===== src/rtl/mem_bus_pkg.sv =====
// Shared types and constants for the control-bus memory responder.
// FSM states, error cause codes and default bus widths.
package mem_bus_pkg;

  typedef enum logic [2:0] {
    IDLE    = 3'd0,
    ADDR    = 3'd1,
    RD      = 3'd2,
    RD_HOLD = 3'd3,
    WR      = 3'd4
  } state_t;

  localparam logic [1:0] ERR_SHORT_RD = 2'd0;
  localparam logic [1:0] ERR_NO_ADDR  = 2'd1;
  localparam logic [1:0] ERR_BOTH     = 2'd2;
  localparam logic [1:0] ERR_OOR      = 2'd3;

  localparam int AW_DEF         = 16;
  localparam int DW_DEF         = 8;
  localparam int DEPTH_LOG2_DEF = 8;

endpackage


===== src/rtl/mem_bus_ram.sv =====
// Single-port byte RAM: write takes effect at the clock edge, read data is
// registered (one edge after the address is presented); no backpressure.
module mem_bus_ram #(
  parameter int DW         = 8,
  parameter int DEPTH_LOG2 = 8
) (
  input  logic                  clock,
  input  logic                  we,
  input  logic [DEPTH_LOG2-1:0] addr,
  input  logic [DW-1:0]         wdata,
  output logic [DW-1:0]         rdata
);

  logic [DW-1:0] mem [0:(2**DEPTH_LOG2)-1];

  always_ff @(posedge clock) begin
    if (we) begin
      mem[addr] <= wdata;
    end
    rdata <= mem[addr];
  end

endmodule


===== src/rtl/mem_bus_responder.sv =====
// Memory-side responder for the sequencer control bus: address phase, then
// active-low read/write strobes; read data valid from the edge sampling the first mr_n=0.
module mem_bus_responder
  import mem_bus_pkg::*;
#(
  parameter int             AW         = AW_DEF,
  parameter int             DW         = DW_DEF,
  parameter int             DEPTH_LOG2 = DEPTH_LOG2_DEF,
  parameter logic [DW-1:0]  OOR_DATA   = 8'hFF
) (
  input  logic          clock,
  input  logic          reset_n,
  input  logic          addr_en,
  input  logic [AW-1:0] addr,
  input  logic          mr_n,
  input  logic          mw_n,
  input  logic [DW-1:0] wdata,
  output logic [DW-1:0] rdata,
  output logic          rdata_oe,
  output logic          err,
  output logic [1:0]    err_code,
  input  logic          err_clr,
  output logic [15:0]   rd_count,
  output logic [15:0]   wr_count
);

  state_t        state;
  logic [AW-1:0] a_q;
  logic [AW-1:0] a_d;
  logic          in_range;
  logic          ram_we;
  logic [DW-1:0] ram_q;
  logic          new_err;
  logic [1:0]    new_code;

  assign in_range = ((a_q >> DEPTH_LOG2) == '0);
  assign ram_we   = (state == ADDR) && !mw_n && mr_n && in_range;

  // The RAM reads at a_d, so by the time ADDR is entered (or re-latched) the
  // registered read already holds mem[a_q] for a zero-wait first read edge.
  always_comb begin
    a_d = a_q;
    case (state)
      IDLE:    if (addr_en) a_d = addr;
      ADDR:    if (mr_n && mw_n && addr_en) a_d = addr;
      RD_HOLD: if (mr_n && addr_en) a_d = addr;
      WR:      if (mw_n && addr_en) a_d = addr;
      default: a_d = a_q;
    endcase
  end

  always_comb begin
    new_err  = 1'b0;
    new_code = ERR_SHORT_RD;
    case (state)
      IDLE: begin
        if (!addr_en && (!mr_n || !mw_n)) begin
          new_err  = 1'b1;
          new_code = ERR_NO_ADDR;
        end
      end
      ADDR: begin
        if (!mr_n && !mw_n) begin
          new_err  = 1'b1;
          new_code = ERR_BOTH;
        end else if ((!mr_n || !mw_n) && !in_range) begin
          new_err  = 1'b1;
          new_code = ERR_OOR;
        end
      end
      RD: begin
        if (mr_n) begin
          new_err  = 1'b1;
          new_code = ERR_SHORT_RD;
        end
      end
      default: begin
        new_err  = 1'b0;
        new_code = ERR_SHORT_RD;
      end
    endcase
  end

  mem_bus_ram #(
    .DW         (DW),
    .DEPTH_LOG2 (DEPTH_LOG2)
  ) u_ram (
    .clock (clock),
    .we    (ram_we),
    .addr  (a_d[DEPTH_LOG2-1:0]),
    .wdata (wdata),
    .rdata (ram_q)
  );

  always_ff @(posedge clock or negedge reset_n) begin
    if (!reset_n) begin
      state    <= IDLE;
      a_q      <= '0;
      rdata    <= '0;
      rdata_oe <= 1'b0;
      err      <= 1'b0;
      err_code <= ERR_SHORT_RD;
      rd_count <= '0;
      wr_count <= '0;
    end else begin
      a_q <= a_d;

      case (state)
        IDLE: begin
          if (addr_en) state <= ADDR;
        end
        ADDR: begin
          if (!mr_n && !mw_n) begin
            state <= IDLE;
          end else if (!mr_n) begin
            state    <= RD;
            rdata    <= in_range ? ram_q : OOR_DATA;
            rdata_oe <= 1'b1;
          end else if (!mw_n) begin
            // Dropped out-of-range writes still count as completed.
            state    <= WR;
            wr_count <= wr_count + 16'd1;
          end else if (!addr_en) begin
            state <= IDLE;
          end
        end
        RD: begin
          if (mr_n) begin
            state    <= IDLE;
            rdata_oe <= 1'b0;
          end else begin
            state <= RD_HOLD;
          end
        end
        RD_HOLD: begin
          if (mr_n) begin
            rdata_oe <= 1'b0;
            rd_count <= rd_count + 16'd1;
            state    <= addr_en ? ADDR : IDLE;
          end
        end
        WR: begin
          if (mw_n) state <= addr_en ? ADDR : IDLE;
        end
        default: state <= IDLE;
      endcase

      // First error is sticky; a new error in the clearing cycle takes over.
      if (new_err && (!err || err_clr)) begin
        err      <= 1'b1;
        err_code <= new_code;
      end else if (err_clr) begin
        err      <= 1'b0;
        err_code <= ERR_SHORT_RD;
      end
    end
  end

endmodule


===== config.mk =====
export PLATFORM = asap7
export DESIGN_NAME = mem_bus_responder
export DESIGN_NICKNAME = d
export VERILOG_FILES = /design/src/rtl/mem_bus_pkg.sv /design/src/rtl/mem_bus_ram.sv /design/src/rtl/mem_bus_responder.sv
export SDC_FILE = /design/constraint.sdc
export NUM_CORES = 2
export LEC_CHECK = 0
export BUFFER_PORTS_ARGS = -buffer_cell BUFx2_ASAP7_75t_R
export CAP_MARGIN = 20
export CORE_MARGIN = 1.5
export CORE_UTILIZATION = 65
export CORNER = BC
export CTS_CLUSTER_SIZE = 20
export DETAILED_ROUTE_END_ITERATION = 10
export MAX_ROUTING_LAYER = M5
export PLACE_DENSITY = 0.84
export SYNTH_ARGS = -nofsm -noshare
export SYNTH_HDL_FRONTEND = slang
export SYNTH_HIERARCHICAL = 1
export SYNTH_MINIMUM_KEEP_SIZE = 0
export SYNTH_SLANG_ARGS = --single-unit

===== constraint.sdc =====
# times in ps, capacitances in fF
create_clock -name clock -period 700 [get_ports clock]
set_clock_uncertainty 10 [all_clocks]
set_input_delay 70 -clock clock [delete_from_list [all_inputs] [get_ports clock]]
set_output_delay 70 -clock clock [all_outputs]
set_load 1 [all_outputs]

==> impl_metrics.csv <==
group,metric,value,unit
status,status,"finished clean",
sta,timing.final.crit_share,91.78,%
power_and_ir_drop,p_leak,930.7,nW
placement,gp_congestion,0.6598,
grt,grt_pass1_vias,84290,
yosys,ys_seq_area_share,43.70,%
final_layout,n_antenna_cell,0,
drt,drc,0,
placement,placed_area,0.001384,mm²
drt,first_pass_iters,5,
sta,fmax,1557,MHz
cts,cts-root-buf,"BUFx16f",
power_and_ir_drop,irDropWorstVdd,4206,µV
cts,numCtsBuffers,116,
cts,cts_max_level,3,
drt,num_vias,95440,
sta,slew_violations,0,
setup_path,crit_path_cell_trace,"OA211x2 > OAI21x1 > OA21x2 > INVx8 > AND3x4 > NAND2x1 > BUFx3 > NOR2x1 > NOR2x1 > AO21x1",
drt,wire_per_inst,2.809,µm
min_path,hold_class,"primary input to asynchronous set/reset pin",
drt,drtIter0Drc,3026,
placement,dp_hpwl,19330,µm
sta,rsz0062_at_grt,"no",
sta,relSlewSlack,16.12,%
yosys,synth_compound_area_share,24.90,%
setup_path,cp.required,761,ps
setup_path,end_kind,"register",
yosys,synth_xor_area_share,0.3087,%
grt,grt_max_degree,165,
grt,grt-ovfl-total,0,
drt,routed_wl,31380,µm
final_layout,design_area,0.001440,mm²
cts,cts_resized,0,
setup_path,worst_path_max_delay_cell,"DFFASRHQNx1",
placement,portBuffers,73,
cts,clk_latency,89,ps
yosys,synthTopCellsByCount,"AO21x1 (2106), DFFHQNx1 (2056), NOR2x1 (2005), NAND2x1 (1137), INVx1 (1094)",
setup_path,critPathKind,"register to register",
yosys,synthCells,11260,
sta,finalHoldViolCount,0,
power_and_ir_drop,power_density,8183,mW/mm²
yosys,yosysMostFrequentCell,"AO21x1",
floorplan,dieWidth,49.85,µm
sta,tightest_slew,268.4,ps
setup_path,cp-start-kind,"register",
yosys,yosys_register_bits,2119,
floorplan,coreArea,0.002187,mm²
grt,grt_pass1_wl,46680,µm
floorplan,design.die.area,0.002485,mm²
sta,setup_ws,57.57,ps
floorplan,io_pins,74,
yosys,yosysTopAreaCell,"DFFHQNx1",
yosys,synth_top_cell_area_share,42.03,%
final_layout,drive_gt1_share,19.10,%
cts,clock-sinks,2119,
yosys,yosys.area_share.simple,22.05,%
yosys,synthArstFlopShare,2.973,%
power_and_ir_drop,total_power,11.78,mW
cts,clockBufferDepth,3,
sta,setup_violations,0,
run,cap_violations,0,
yosys,synth_area,0.001427,mm²
setup_path,critPathMostFrequentCell,"NOR2x1",
final_layout,final_core_utilization,65.83,%
yosys,synthDistinctLibCells,45,
cts,cts_tree,"done",
final_layout,nets,10750,
grt,track_usage,18.88,%
yosys,yosys-top-cells-area,"DFFHQNx1 (42%), AO21x1 (13%), NOR2x1 (12%)",
drt,dr_wl_m4,4178,µm
final_layout,fillCellCount,10350,
setup_path,slowest_delay,69,ps
floorplan,rows,173,
yosys,synth_comb_area_leader,"compound AO/OA/AOI/OAI gates",
yosys,synthAdderAreaFrac,0.009199,%
yosys,syn_area_per_cell,0.1267,µm²
floorplan,die_h,49.85,µm
setup_path,critPathMaxFanout,164,
cts,postCtsSetupRepairBufs,0,
cts,path_clk_slew,16,ps
drt,avgViaCountPerCell,8.546,
setup_path,worstPathArrival,703,ps
yosys,ys_warn_count,33,
floorplan,start_util,65.23,%
placement,dp_worst_setup_slack,84.06,ps
sta,post-route-min-period,642.4,ps
drt,m3_length,15870,µm
drt,route.antenna.remaining_nets,0,
yosys,synth-main-ff-cell,"DFFHQNx1",
drt,drt-m2-wl,10400,µm
final_layout,area_delta_synth_final,0.9206,%
sta,final.setup.tns,0,ps
==> per-layer routing <==
layer / track usage (%) / share of wire (%)
M2: 33.17 / 33
M7: - / 0
M4: 3.187 / 13
M6: - / 0
M5: 2.659 / 3.0
M3: 31.27 / 51
==> layout make-up <==
type,count,area (µm²),share of cell area [%]
multi-input cells,7059,674.5,46.86
inverters,1095,48.00,3.334
clock buffers,132,51.26,3.561
clock inverters,6,1.589,0.1104
tie cells,63,2.756,0.1914
repair buffers,261,25.46,1.768
flip-flops and latches,2119,623.4,43.30
well taps,433,12.63,0.8770
==> cell families after synthesis <==
family	count (synthesis)
AO/OA/AOI/OAI	3515
flip-flops	2119
AND/OR/NAND/NOR	3516
buffers and inverters	2082
adder cells (fa/ha/maj)	1
other	1
XOR/XNOR	27
==> worst max-delay path, delay by kind of cell, from the launching register on <==
family                 cells  cell delay [ps]
buffers and inverters      2               92
AND/OR/NAND/NOR            4              185
flip-flops                 1               69
AO/OA/AOI/OAI              4              159
==> stage by stage <==
stage	hold WS, ps	instances
final	10.41	11170
after global routing	9.476	11170
after global placement	31.83	10990
after detailed placement	32.26	10990
after CTS	0.4625	11170
after floorplan	32.35	11320
==> cell usage in the layout (no fill, tap or decap), types with 4 or more instances in the layout <==
master,netlist,final
AND3x1,66,66
OA22x2,16,16
OR5x1,4,4
OR2x2,30,29
BUFx6f,52,56
BUFx24,0,110
INVx1,1094,1094
AND4x1,44,44
TIEHIx1,1,63
BUFx5,1,8
OA211x2,1036,1036
OA33x2,256,256
NOR2x2,29,29
DFFASRHQNx1,63,63
BUFx3,161,87
XNOR2x2,22,22
NAND2x2,1,4
BUFx16f,0,9
OA21x2,91,91
OR3x1,27,27
NAND2x1,1137,1134
OR4x2,5,5
BUFx2,739,122
OR4x1,5,5
OAI21x1,7,7
XNOR2x1,5,5
AO21x1,2106,2106
DFFHQNx1,2056,2056
AND2x2,92,92
AND2x4,60,60
NOR2x1,2005,2005
==> state kept, by name, summed over array words and instances (netlist names) <==
register	cells
rd_count	16
wr_count	16
err_code	2
rdata_oe	1
rdata	8
state	3
err	1
u_ram/rdata	8
u_ram/mem	2048
a_q	16
==> final timing paths <==
check,start,to,slack (ps),cells past startpoint
worst min register to register,u_ram/rdata[6],rdata[6],29,2
worst max register to register,state[0],u_ram/mem[102][5],58,10
worst max-delay path,state[0],u_ram/mem[102][5],58,10
min in group clock,wdata[4],u_ram/mem[63][4],17,2
max in group asynchronous,reset_n,a_q[3],601,1
worst min-delay path,reset_n,wr_count[3],10,1
==> report_power, final <==
part	switching [mW]	internal, mW	leakage, nW	total, mW
sequential	0.0270	4.58	263	4.60
combinational	1.84	1.53	613	3.37
clock	1.58	2.23	54.0	3.81
total	3.45	8.33	931	11.8
==> repair_timing <==
item                       in CTS  in global routing
hold endpoints to repair       20                  0
setup endpoints to repair       0                  0
hold buffers                   43                  0
(Power assumes the default switching activity.)
